<file path="config.mk">
export PLATFORM = asap7
export DESIGN_NAME = mod_txt_fetch_arb
export DESIGN_NICKNAME = d
export VERILOG_FILES = /design/src/rtl/mod_txt_pkg.sv /design/src/rtl/mod_txt_sat_ctr.sv /design/src/rtl/mod_txt_fetch_arb.sv
export SDC_FILE = /design/constraint.sdc
export NUM_CORES = 1
export LEC_CHECK = 0
export CAP_MARGIN = 15
export CORE_AREA = 1 1 29.3 29.5
export CORNER = TC
export DETAILED_ROUTE_END_ITERATION = 16
export DIE_AREA = 0 0 30.3 30.5
export DONT_BUFFER_PORTS = 1
export GPL_TIMING_DRIVEN = 0
export SYNTH_ARGS = -nofsm -noshare
export SYNTH_HDL_FRONTEND = slang
export SYNTH_SLANG_ARGS = --single-unit
export TNS_END_PERCENT = 50
</file>
<file path="constraint.sdc">
# times in ps, capacitances in fF
create_clock -name clock -period 250 [get_ports clock]
set_input_delay 0 -clock clock [delete_from_list [all_inputs] [get_ports clock]]
set_output_delay 0 -clock clock [all_outputs]
set_load 2 [all_outputs]
</file>
<file path="src/rtl/mod_txt_pkg.sv">
// mod_txt_pkg: shared types and constants for the text-cell fetch arbiter.
//   arbState_t   - arbiter FSM state encoding
//   OK_*         - bus status codes used on cpuOK and memOK
//   *_DEF        - default values for the arbiter parameters
package mod_txt_pkg;

  typedef enum logic [1:0] {
    IDLE      = 2'd0,
    DISP_WAIT = 2'd1,
    CPU_RUN   = 2'd2,
    CPU_DONE  = 2'd3
  } arbState_t;

  localparam logic [1:0] OK_IDLE  = 2'b00;
  localparam logic [1:0] OK_READY = 2'b01;
  localparam logic [1:0] OK_HOLD  = 2'b10;
  localparam logic [1:0] OK_ERR   = 2'b11;

  localparam int READ_LAT_DEF   = 3;
  localparam int STARVE_MAX_DEF = 8;
  localparam int TIMEOUT_DEF    = 64;

endpackage

</file>
<file path="src/rtl/mod_txt_sat_ctr.sv">
// mod_txt_sat_ctr: up-counter that saturates at MAX and never wraps.
//   clock  in   sole clock
//   reset  in   synchronous, active-high reset (count -> 0)
//   clr    in   clear to 0 (wins over inc)
//   inc    in   count up by one, stopping at MAX
//   count  out  current count, WIDTH bits
module mod_txt_sat_ctr
  import mod_txt_pkg::*;
#(
  parameter int MAX   = STARVE_MAX_DEF,
  parameter int WIDTH = $clog2(MAX + 1)
) (
  input  logic             clock,
  input  logic             reset,
  input  logic             clr,
  input  logic             inc,
  output logic [WIDTH-1:0] count
);

  localparam logic [WIDTH-1:0] MAX_C = WIDTH'(MAX);

  always_ff @(posedge clock) begin
    if (reset) begin
      count <= '0;
    end else if (clr) begin
      count <= '0;
    end else if (inc && (count < MAX_C)) begin
      count <= count + 1'b1;
    end
  end

endmodule

</file>
<file path="src/rtl/mod_txt_fetch_arb.sv">
// mod_txt_fetch_arb: arbitrates one cell memory between display cell fetches
// and CPU bus accesses. The display normally has priority; a CPU kept waiting
// STARVE_MAX cycles overrides it.
//   clock, reset                    sole clock, synchronous active-high reset
//   dispReq/dispCellIx              display fetch request and cell index
//   dispAck/dispCellData            one-cycle completion pulse and fetched cell
//   cpuAddr/cpuInData/cpuOE/cpuWR/cpuQW  CPU bus request
//   cpuOutData/cpuOK                CPU read data and status (00/01/10/11)
//   memCellIx/memCellData           cell-port index out, cell data in
//   memAddr/memInData/memOE/memWR/memQW  bus-port request to memory
//   memOutData/memOK                bus-port read data and status
//
// state     | meaning
// IDLE      | nothing granted, choose next owner
// DISP_WAIT | display granted, cell index held for READ_LAT cycles
// CPU_RUN   | CPU granted, bus passed through to memory
// CPU_DONE  | CPU access finished, status shown until strobes drop
module mod_txt_fetch_arb
  import mod_txt_pkg::*;
#(
  parameter int READ_LAT   = READ_LAT_DEF,
  parameter int STARVE_MAX = STARVE_MAX_DEF,
  parameter int TIMEOUT    = TIMEOUT_DEF
) (
  input  logic         clock,
  input  logic         reset,
  input  logic         dispReq,
  input  logic [13:0]  dispCellIx,
  output logic         dispAck,
  output logic [255:0] dispCellData,
  input  logic [31:0]  cpuAddr,
  input  logic [63:0]  cpuInData,
  input  logic         cpuOE,
  input  logic         cpuWR,
  input  logic         cpuQW,
  output logic [63:0]  cpuOutData,
  output logic [1:0]   cpuOK,
  output logic [13:0]  memCellIx,
  input  logic [255:0] memCellData,
  output logic [31:0]  memAddr,
  output logic [63:0]  memInData,
  output logic         memOE,
  output logic         memWR,
  output logic         memQW,
  input  logic [63:0]  memOutData,
  input  logic [1:0]   memOK
);

  localparam int LAT_W = $clog2(READ_LAT + 1);
  localparam int STV_W = $clog2(STARVE_MAX + 1);
  localparam int TMO_W = $clog2(TIMEOUT + 1);
  localparam logic [LAT_W-1:0] LAT_LOAD = LAT_W'(READ_LAT - 1);
  localparam logic [STV_W-1:0] STV_LIM  = STV_W'(STARVE_MAX);
  localparam logic [TMO_W-1:0] TMO_LAST = TMO_W'(TIMEOUT - 1);

  arbState_t        state;
  logic [LAT_W-1:0] latCnt;
  logic [STV_W-1:0] starveCnt;
  logic [TMO_W-1:0] tmoCnt;
  logic [13:0]      cellIxReg;
  logic             dispAckReg;
  logic [255:0]     dispDataReg;
  logic [63:0]      cpuDataReg;
  logic             errFlag;

  logic cpuReq, cpuGranted, cpuStarved, runEntry, tmoHit;

  assign cpuReq     = cpuOE | cpuWR;
  assign cpuGranted = (state == CPU_RUN) || (state == CPU_DONE);
  assign cpuStarved = starveCnt >= STV_LIM;
  assign runEntry   = (state == IDLE) && cpuReq && (!dispReq || cpuStarved);
  // tmoCnt counts completed CPU_RUN cycles, so this is the TIMEOUT-th one
  assign tmoHit     = tmoCnt >= TMO_LAST;

  mod_txt_sat_ctr #(.MAX(STARVE_MAX), .WIDTH(STV_W)) uStarveCtr (
    .clock (clock),
    .reset (reset),
    .clr   (runEntry),
    .inc   (cpuReq && !cpuGranted),
    .count (starveCnt)
  );

  mod_txt_sat_ctr #(.MAX(TIMEOUT), .WIDTH(TMO_W)) uTimeoutCtr (
    .clock (clock),
    .reset (reset),
    .clr   (runEntry),
    .inc   (state == CPU_RUN),
    .count (tmoCnt)
  );

  always_ff @(posedge clock) begin
    if (reset) begin
      state       <= IDLE;
      latCnt      <= '0;
      cellIxReg   <= '0;
      dispAckReg  <= 1'b0;
      dispDataReg <= '0;
      cpuDataReg  <= '0;
      errFlag     <= 1'b0;
    end else begin
      dispAckReg <= 1'b0;
      case (state)
        IDLE: begin
          if (dispReq && !(cpuReq && cpuStarved)) begin
            state     <= DISP_WAIT;
            cellIxReg <= dispCellIx;
            latCnt    <= LAT_LOAD;
          end else if (cpuReq) begin
            state   <= CPU_RUN;
            errFlag <= 1'b0;
          end
        end
        DISP_WAIT: begin
          // completes regardless of dispReq once started
          if (latCnt == '0) begin
            dispDataReg <= memCellData;
            dispAckReg  <= 1'b1;
            state       <= IDLE;
          end else begin
            latCnt <= latCnt - 1'b1;
          end
        end
        CPU_RUN: begin
          // tracks the index driven combinationally so it holds afterwards
          cellIxReg <= cpuAddr[18:5];
          if (!cpuReq) begin
            state <= IDLE;
          end else if (memOK == OK_READY) begin
            cpuDataReg <= memOutData;
            errFlag    <= 1'b0;
            state      <= CPU_DONE;
          end else if ((memOK == OK_ERR) || tmoHit) begin
            cpuDataReg <= '0;
            errFlag    <= 1'b1;
            state      <= CPU_DONE;
          end
        end
        CPU_DONE: begin
          if (!cpuReq) state <= IDLE;
        end
        default: state <= IDLE;
      endcase
    end
  end

  // Outputs are forced to 0 while reset is high so a transaction in flight
  // is dropped in the very cycle reset rises.
  always_comb begin
    memAddr   = '0;
    memInData = '0;
    memOE     = 1'b0;
    memWR     = 1'b0;
    memQW     = 1'b0;
    memCellIx = cellIxReg;
    cpuOK     = cpuReq ? OK_HOLD : OK_IDLE;
    case (state)
      CPU_RUN: begin
        memAddr   = cpuAddr;
        memInData = cpuInData;
        memOE     = cpuOE;
        memWR     = cpuWR;
        memQW     = cpuQW;
        memCellIx = cpuAddr[18:5];
        cpuOK     = OK_HOLD;
      end
      CPU_DONE: cpuOK = errFlag ? OK_ERR : OK_READY;
      default: ;
    endcase
    if (reset) begin
      memAddr   = '0;
      memInData = '0;
      memOE     = 1'b0;
      memWR     = 1'b0;
      memQW     = 1'b0;
      memCellIx = '0;
      cpuOK     = OK_IDLE;
    end
  end

  assign dispAck      = dispAckReg & ~reset;
  assign dispCellData = reset ? '0 : dispDataReg;
  assign cpuOutData   = reset ? '0 : cpuDataReg;

endmodule

</file>
==> qor.yml, run 1 <==
fin_crit_sh: 1.172
ys_seq_elements: 351
crit_arrival_ps: 293
via_count: 24346
r2r_end: "cpuDataReg[55]$_SDFFE_PP0P_"
yosys-top-cells-area: "DFFHQNx1, OA211x2, NOR2x1, NAND2x1, AND3x1"
drtPass1Iterations: 5
m2_usage: 0.2313
cp_data_required_time_ps: 250
cts-htree-levels: 1
final.fill_count: 3146
synth_top_cell_by_area: "DFFHQNx1"
viasPerCell: 7.615
cts.root.buffer_cell: "BUFx8"
crit_path_max_fanout: 5
ir_worst_vdd_v: 0.006242
ys_seq_area_frac: 0.4248
finalWirelength_um: 10860
hold_viol: 328
crit_path_start_kind: "flip-flop"
tightest_slew_ps: 92.22
layout_common_cells: "BUFx2, DFFHQNx1, NOR2x1"
p_comb_frac: 0.345
fin_skew_ps: 8.692
die_w_um: 30.30
status: "finished with violations"
drc: 0
drtIter0Drc: 585
ant_nets: 0
preCtsSetupSlack_ps: -58.58
clk_pin_slew_ps: 18
yosysWarnings: 1
fmax_ghz: 3.414
synthToLayoutAreaGrowth_pct: 49.40
p_per_area_nw_per_um2: 15110
cts_tree: "done"
slew_violations: 0
place_inst: 2115
syn-num-nets: 2290
p_leak_nw: 361.3
drive_above_1_share: 0.6285
ioPinCount: 874
rows: 105
gr-usage-m3: 0.2364
synthDistinctLibCells: 26
cts_buffer_depth: 3
rsz0062_at_grt: "yes"
setup_viol: 447
p_sw_frac: 0.3137
port_buffers: 0
cp-end-kind: "primary output"
r2r_cells: 7
crit_type: "reg2out"
rr_startpoint: "uTimeoutCtr.count[0]$_SDFFE_PP0P_"
final_common_cell: "BUFx2"
hold_slack_ps: -43.32
fin_cells: 3197
rrSetupSlack_ps: -42
place.gp.congestion: 0.7264
pwr-share-clk: 0.245
wl_per_cell_um: 3.397
fin_ws_ps: -42.88
finalNetCount: 3358
worstSkewPairLatency_ps: 92
initial_core_util: 0.3009
grt_pass1_wl_um: 13210
gr-usage-m4: 0.06585
synthCells: 1852
fin_crit_ps: 292.9
seqCellArea_um2: 102.4
switchingPower_mw: 1.706
die-height_um: 30.50
synth.avg_cell_area_um2: 0.1301
insertedDiodeCount: 0
maxSlewHeadroom: 0.7118
cts_buffers: 21
hpwlAfterDp_um: 7622
hold_path.class: "in2reg"
seqPwrFrac: 0.410
synth_top_area_share: 0.4248
core_area_um2: 800.7
grt_util_all_layers: 0.1195
grt_pass1_vias: 19097
netlist_area_um2: 240.9
violations: "negative hold slack, negative setup slack"
setup-tns-final_ps: -13383
multiInputGateArea_um2: 135.5
cap_violations: 0
grt_max_degree: 25
crit_path_start: "state[0]$_SDFFE_PP0P_"
cts_num_sinks: 351
p_int_mw: 3.732
utilization: 0.4496
crit_end: "memInData[60]"
grt-ovfl-total: 0
die_area_um2: 924.2
top_usage_layer: "M3"
==> flip-flops by register name, indices dropped and copies added (netlist names) <==
register,count
uTimeoutCtr.count,7
state,2
cpuDataReg,64
dispDataReg,256
cellIxReg,14
uStarveCtr.count,4
latCnt,2
dispAckReg,1
errFlag,1
==> routing by layer <==
layer	routed length (µm)	vias up
M5	852	20
M1	-	8388
M2	3220	12560
M6	7	10
M3	5097	2716
M7	38	-
M4	1643	652
==> critical path, stage by stage (launching register included) <==
cell and delay, ps:
DFFHQNx1 65, BUFx6f 29, BUFx6f 18, AND2x4 25
BUFx6f 23, AND3x4 33
==> timing repair <==
item / 4_1_cts / 5_1_grt
endpoints found under the hold margin: 350 / 336
hold buffers: 440 / 534
resized for setup: 345 / 179
pin swaps: 66 / 58
setup buffers: 19 / 15
gates cloned: 20 / 21
endpoints found under the setup margin: 442 / 463
==> cells in the mapped netlist <==
cell / n
OR3x1: 8
AND5x1: 1
OR4x1: 5
XNOR2x2: 2
INVx1: 29
BUFx2: 138
OAI21x1: 3
NOR2x1: 329
BUFx3: 42
AND3x1: 123
NAND2x1: 263
DFFHQNx1: 351
NOR3x1: 1
BUFx6f: 5
OR5x1: 3
AND2x2: 86
AO21x2: 10
AND4x1: 1
OA21x2: 79
OR2x2: 4
AOI221x1: 1
AO211x2: 1
AO21x1: 87
AOI21x1: 4
XOR2x2: 1
OA211x2: 275
==> power by group through the flow <==
stage / logic, mW / registers, mW / clock network, mW
finish: 1.88 / 2.23 / 1.33
global placement: 1.20 / 2.28 / 0
global route: 1.93 / 2.24 / 1.38
detailed placement: 1.22 / 2.28 / 0
floorplan: 1.04 / 2.26 / 0
CTS: 1.59 / 2.23 / 1.33
==> final cells by class <==
type                       instances  share of cell area
clock inverter                     7            0.003159
multi-input combinational       1291              0.3765
inverter                          29            0.003645
tap                              263             0.02131
buffer                           184             0.06294
sequential                       351              0.2843
clock buffer                      30             0.02244
timing repair buffer            1042              0.2257
==> cell families (layout without fill, tap and decap cells) <==
family | Yosys count | count (layout) | synth area share
AOI/OAI and AO/OA | 460 | 460 | 0.2076
xor gates and xnor gates | 3 | 3 | 0.001997
buffers and inverters | 214 | 1292 | 0.06529
DFF | 351 | 351 | 0.4248
and+or+nand+nor | 824 | 828 | 0.3003
==> how the worst min path moves through the flow <==
stage,from,end,slack [ps],cells past startpoint
global route,dispCellIx[13],cellIxReg[13]$_SDFFE_PP0P_,-49,3
global placement,cpuAddr[30],memAddr[30],18,1
finish,dispCellIx[2],cellIxReg[2]$_SDFFE_PP0P_,-43,3
CTS,memCellData[23],dispDataReg[23]$_SDFFE_PP0P_,-76,2
detailed placement,cpuAddr[13],memAddr[13],18,1
floorplan,cpuAddr[10],memAddr[10],17,1
==> through the flow <==
| step | instance area [µm²] | total power, mW |
|---|---|---|
| finish | 360.0 | 5.439 |
| global placement | 248.7 | 3.482 |
| global route | 360.0 | 5.549 |
| CTS | 309.0 | 5.144 |
| detailed placement | 248.7 | 3.497 |
| floorplan | 241.0 | 3.301 |
No activity file was read; power rests on OpenSTA's default activity.
==> run 2, diff against run 1 <==
==> constraint.sdc (replaced) <==
# times in ps, capacitances in fF
create_clock -name clock -period 250 [get_ports clock]
set_input_delay 0 -clock clock [delete_from_list [all_inputs] [get_ports clock]]
set_output_delay 0 -clock clock [all_outputs]
set_load 1 [all_outputs]
==> qor.yml, run 2 (synthesis gave the netlist of run 1 again) <==
seqPwrFrac: 0.414  # was 0.410
switchingPower_mw: 1.647  # was 1.706 mW
p_comb_frac: 0.340  # was 0.345
crit_path_start_kind: "flip-flop"  # unchanged
die-height_um: 30.50  # unchanged
cts_buffers: 21  # unchanged
cts_buffer_depth: 3  # unchanged
die_w_um: 30.30  # unchanged
reg_top3: "dispDataReg x256, cpuDataReg x64, cellIxReg x14"  # unchanged
fmax_ghz: 3.433  # was 3.414 GHz
synthToLayoutAreaGrowth_pct: 47.25  # was 49.40%
setup_viol: 437  # was 447
p_sw_frac: 0.3050  # was 0.3137
p_int_mw: 3.752  # was 3.732 mW
grt-ovfl-total: 0  # unchanged
fin_crit_sh: 1.165  # was 1.172
core_area_um2: 800.7  # unchanged
crit_type: "reg2out"  # unchanged
hold_path.class: "in2reg"  # unchanged
fin_skew_ps: 8.823  # was 8.692 ps
drc: 0  # unchanged
via_count: 24210  # was 24346
slew_violations: 0  # unchanged
hold_viol: 329  # was 328
cap_violations: 0  # unchanged
drive_above_1_share: 0.6210  # was 0.6285
place_inst: 2115  # unchanged
placed_cell_area_um2: 248.7  # unchanged
p_leak_nw: 355.8  # was 361.3 nW
fin_ws_ps: -41.26  # was -42.88 ps
finalWirelength_um: 10630  # was 10860 µm
cts_num_sinks: 351  # unchanged
pwr-share-clk: 0.246  # was 0.245
port_buffers: 0  # unchanged
rsz0062_at_grt: "yes"  # unchanged
grt_pass1_vias: 19024  # was 19097
grt_pass1_wl_um: 13140  # was 13210 µm
maxSlewHeadroom: 0.7231  # was 0.7118
violations: "negative hold slack, negative setup slack"  # unchanged
drtIter0Drc: 554  # was 585
grt_max_degree: 25  # unchanged
crit_path_max_fanout: 10  # was 5
cts_tree: "done"  # unchanged
p_per_area_nw_per_um2: 15220  # was 15110 nW/µm²
final_common_cell: "BUFx2"  # unchanged
clk_pin_slew_ps: 17  # was 18 ps
preCtsSetupSlack_ps: -58.58  # unchanged
wl_per_cell_um: 3.316  # was 3.397 µm
initial_core_util: 0.3009  # unchanged
fin_cells: 3205  # was 3197
grt_util_all_layers: 0.1188  # was 0.1195
finalNetCount: 3366  # was 3358
final.fill_count: 3241  # was 3146
ant_nets: 0  # unchanged
fin_crit_ps: 291.3  # was 292.9 ps
regMostFlops: "dispDataReg"  # unchanged
cp-end-kind: "primary output"  # unchanged
cts-htree-levels: 1  # unchanged
worstSkewPairLatency_ps: 92  # about the same
layout_common_cells: "BUFx2, DFFHQNx1, NOR2x1"  # unchanged
cts.root.buffer_cell: "BUFx8"  # unchanged
status: "finished with violations"  # unchanged
place.gp.congestion: 0.7264  # unchanged
ioPinCount: 874  # unchanged
viasPerCell: 7.554  # was 7.615
ir_worst_vdd_v: 0.006359  # was 0.006242 V
final_area_um2: 354.8  # was 360.0 µm²
hold_slack_ps: -43.82  # was -43.32 ps
utilization: 0.4431  # was 0.4496
crit_arrival_ps: 291  # was 293 ps
tightest_slew_ps: 88.60  # was 92.22 ps
hpwlAfterDp_um: 7622  # unchanged
cp_data_required_time_ps: 250  # about the same
rows: 105  # unchanged
insertedDiodeCount: 0  # unchanged
die_area_um2: 924.2  # unchanged
largest_reg_flops: 256  # unchanged
drtPass1Iterations: 4  # was 5
==> run 2: cell count changes in the layout (fill, tap and decap cells not counted), moves of 14 or more <==
cell     change
AND3x1      +54
AND3x2      +14
AND3x4      -68
BUFx6f      +14
NAND2x1     -30
NAND2x2     +30
==> run 2: final timing paths <==
kind	startpoint	to	slack (ps)	depth (start not counted)
worst max-delay path	state[1]$_SDFFE_PP0P_	memAddr[3]	-41	5
worst min-delay path	dispCellIx[2]	cellIxReg[2]$_SDFFE_PP0P_	-44	3
worst min register to register	uStarveCtr.count[3]$_SDFFE_PP0P_	uStarveCtr.count[3]$_SDFFE_PP0P_	68	1
worst max register to register	state[0]$_SDFFE_PP0P_	dispDataReg[58]$_SDFFE_PP0P_	-38	9
==> run 2: final cells by class <==
cell class | instances | area [µm²] | area share
Multi-Input combinational cell | 1289 | 129.1 | 0.3639
Sequential cell | 351 | 102.4 | 0.2885
Timing Repair Buffer | 1062 | 85.88 | 0.2420
Buffer | 174 | 19.27 | 0.05433
Clock buffer | 30 | 8.077 | 0.02277
Tap cell | 263 | 7.669 | 0.02162
Inverter | 29 | 1.312 | 0.003699
Clock inverter | 7 | 1.137 | 0.003205
==> run 2: power groups by stage <==
stage | combinational, mW | sequential (mW) | clock (mW)
CTS | 1.50 | 2.22 | 1.33
global route | 1.90 | 2.24 | 1.38
finish | 1.84 | 2.24 | 1.33
global placement | 1.15 | 2.28 | 0
floorplan | 0.982 | 2.26 | 0
detailed placement | 1.16 | 2.28 | 0
==> run 2: metrics by stage <==
stage          total power [mW]  setup TNS, ps
2_1_floorplan             3.245         -3.711
3_3_place_gp              3.427         -10221
3_5_place_dp              3.441         -10730
4_1_cts                   5.059          -9427
5_1_grt                   5.519         -16047
6_report                  5.399         -12418
==> run 2: repair_timing <==
action,CTS,global route
setup endpoints to repair,441,450
pin swaps,19,56
cloned,15,17
gates resized for setup,261,173
setup buffers,22,40
hold endpoints to repair,350,336
hold buffers,439,535
==> run 2: critical path: stages, from the launching register on <==
cell and delay (ps):
DFFHQNx1 60, INVx2 22, BUFx6f 23, AND2x4 26, BUFx3 29, AND3x1 34
==> run 2: metal layers <==
| layer | track usage | wire length (µm) |
|---|---|---|
| M2 | 0.2293 | 3209 |
| M3 | 0.2341 | 5009 |
| M4 | 0.06605 | 1585 |
| M5 | 0.05129 | 767 |
| M6 | 0.00006692 | 4 |
| M7 | 0.004521 | 51 |
==> run 3, diff against run 2 <==
--- a/config.mk
+++ b/config.mk
@@ -6,10 +6,10 @@
 export NUM_CORES = 1
 export LEC_CHECK = 0
 export CAP_MARGIN = 15
-export CORE_AREA = 1 1 29.3 29.5
+export CORE_AREA = 1 1 28.6 28.8
 export CORNER = TC
 export DETAILED_ROUTE_END_ITERATION = 16
-export DIE_AREA = 0 0 30.3 30.5
+export DIE_AREA = 0 0 29.6 29.8
 export DONT_BUFFER_PORTS = 1
 export GPL_TIMING_DRIVEN = 0
 export SYNTH_ARGS = -nofsm -noshare
==> qor.yml, run 3 (synthesis gave the netlist of run 1 again) <==
wl_per_cell_um: 3.400  # was 3.316 µm
drc: 0  # unchanged
hold_slack_ps: -45.76  # was -43.82 ps
p_comb_frac: 0.358  # was 0.340
fin_skew_ps: 5.959  # was 8.823 ps
violations: "negative hold slack, negative setup slack"  # unchanged
cts_tree: "done"  # unchanged
whs_path_depth: 3  # unchanged
crit_path_max_fanout: 7  # was 10
utilization: 0.4859  # was 0.4431
drtPass1Iterations: 5  # was 4
p_leak_nw: 378.3  # was 355.8 nW
grt_pass1_wl_um: 13240  # was 13140 µm
port_buffers: 0  # unchanged
initial_core_util: 0.3177  # was 0.3009
finalWirelength_um: 10960  # was 10630 µm
cp-end-kind: "primary output"  # unchanged
grt-ovfl-total: 0  # unchanged
cts_buffers: 22  # was 21
die-height_um: 29.80  # was 30.50 µm
worstSkewPairLatency_ps: 94  # was 92 ps
cts_buffer_depth: 3  # unchanged
fin_ws_ps: -41.54  # was -41.26 ps
drtIter0Drc: 584  # was 554
critPathSlowestCell: "DFFHQNx1"  # unchanged
max_stage_delay_ps: 60  # about the same
wl_m3_um: 5216  # was 5009 µm
fmax_ghz: 3.430  # was 3.433 GHz
reg_top3: "dispDataReg x256, cpuDataReg x64, cellIxReg x14"  # unchanged
setup-tns-final_ps: -9774  # was -12418 ps
cts_num_sinks: 351  # unchanged
final_common_cell: "BUFx2"  # unchanged
rsz0062_at_grt: "yes"  # unchanged
r2r_cells: 9  # unchanged
crit_path_cell_trace: "INVx2 -> BUFx6f -> AND2x6 -> BUFx4f -> AND3x2"  # was INVx2 -> BUFx6f -> AND2x4 -> BUFx3 -> AND3x1
wl_m4_um: 1627  # was 1585 µm
p_total_mw: 5.578  # was 5.399 mW
pwr-share-clk: 0.237  # was 0.246
maxSlewHeadroom: 0.6426  # was 0.7231
grt_util_all_layers: 0.1258  # was 0.1188
tightest_slew_ps: 114.4  # was 88.60 ps
slew_violations: 0  # unchanged
ioPinCount: 874  # unchanged
die_area_um2: 882.1  # was 924.2 µm²
cts.root.buffer_cell: "BUFx8"  # unchanged
viasPerCell: 7.590  # was 7.554
placed_cell_area_um2: 248.5  # was 248.7 µm²
fin_crit_ps: 291.5  # was 291.3 ps
grt_max_degree: 24  # was 25
die_w_um: 29.60  # was 30.30 µm
ant_nets: 0  # unchanged
hpwlAfterDp_um: 7562  # was 7622 µm
crit_path_start_kind: "flip-flop"  # unchanged
status: "finished with violations"  # unchanged
p_int_mw: 3.843  # was 3.752 mW
grt_pass1_vias: 19313  # was 19024
p_sw_frac: 0.3111  # was 0.3050
hold_path.class: "in2reg"  # unchanged
ir_worst_vdd_v: 0.008280  # was 0.006359 V
core_area_um2: 758.5  # was 800.7 µm²
via_count: 24456  # was 24210
cts-htree-levels: 1  # unchanged
finalNetCount: 3390  # was 3366
final_area_um2: 368.5  # was 354.8 µm²
switchingPower_mw: 1.735  # was 1.647 mW
regMostFlops: "dispDataReg"  # unchanged
hold_viol: 329  # unchanged
layout_common_cells: "BUFx2, DFFHQNx1, NOR2x1"  # unchanged
fin_crit_sh: 1.166  # was 1.165
crit_arrival_ps: 292  # was 291 ps
synthToLayoutAreaGrowth_pct: 52.94  # was 47.25%
drive_above_1_share: 0.6548  # was 0.6210
cp_data_required_time_ps: 250  # about the same
wl_m2_um: 3232  # was 3209 µm
seqPwrFrac: 0.406  # was 0.414
crit_type: "reg2out"  # unchanged
preCtsSetupSlack_ps: -55.48  # was -58.58 ps
rows: 102  # was 105
insertedDiodeCount: 0  # unchanged
setup_viol: 450  # was 437
clk_pin_slew_ps: 18  # was 17 ps
cap_violations: 0  # unchanged
p_per_area_nw_per_um2: 15140  # was 15220 nW/µm²
place.gp.congestion: 0.6901  # was 0.7264
largest_reg_flops: 256  # unchanged
## run 3: layer usage
layer / vias up / GRT usage / share of wire
M1: 8453 / - / -
M2: 12779 / 0.2409 / 0.30
M3: 2576 / 0.2529 / 0.48
M4: 634 / 0.06702 / 0.15
M5: 10 / 0.05601 / 0.078
M6: 4 / 0.0001415 / 0.00018
M7: - / 0.001948 / 0.0021
## run 3: cell type report
class                      instances  area (µm²)
timing repair buffer            1072       85.99
clock inverter                     7      0.8894
inverter                          29       1.312
clock buffer                      31       8.004
multi-input combinational       1292       137.9
buffer                           184       24.61
fill                            3010       389.9
tap                              256       7.465
sequential                       351       102.4
## run 3: power groups by stage
stage	clock network (mW)	logic, mW	registers [mW]
finish	1.32	1.99	2.26
global placement	0	1.15	2.28
CTS	1.32	1.62	2.24
floorplan	0	0.982	2.26
detailed placement	0	1.16	2.28
global route	1.37	2.05	2.27
## run 3: per-stage QoR
stage | hold WS (ps) | std cells
floorplan | 13.02 | 1852
global placement | 14.47 | 2108
detailed placement | 14.33 | 2108
CTS | -80.66 | 2637
global route | -51.24 | 3222
finish | -45.76 | 3222
## run 3: critical path: cells and delay by family (launching register included)
family / cells / cell delay [ps]
flops: 1 / 60
simple gates: 2 / 65
buf+inv: 3 / 68
## run 3: path summary, 6_finish.rpt
path                                      from                           endpoint  slack [ps]
max reg2reg              state[0]$_SDFFE_PP0P_       dispDataReg[42]$_SDFFE_PP0P_         -30
min                              dispCellIx[0]          cellIxReg[0]$_SDFFE_PP0P_         -46
max                      state[1]$_SDFFE_PP0P_                       memInData[7]         -42
min reg2reg  uTimeoutCtr.count[6]$_SDFFE_PP0P_  uTimeoutCtr.count[6]$_SDFFE_PP0P_          64
## run 3: repair_timing
action | CTS | global route
setup endpoints to repair | 439 | 450
resized for setup | 411 | 216
setup buffers | 20 | 21
pin swaps | 149 | 104
hold buffers | 441 | 539
hold endpoints to repair | 350 | 336
gates cloned | 31 | 28
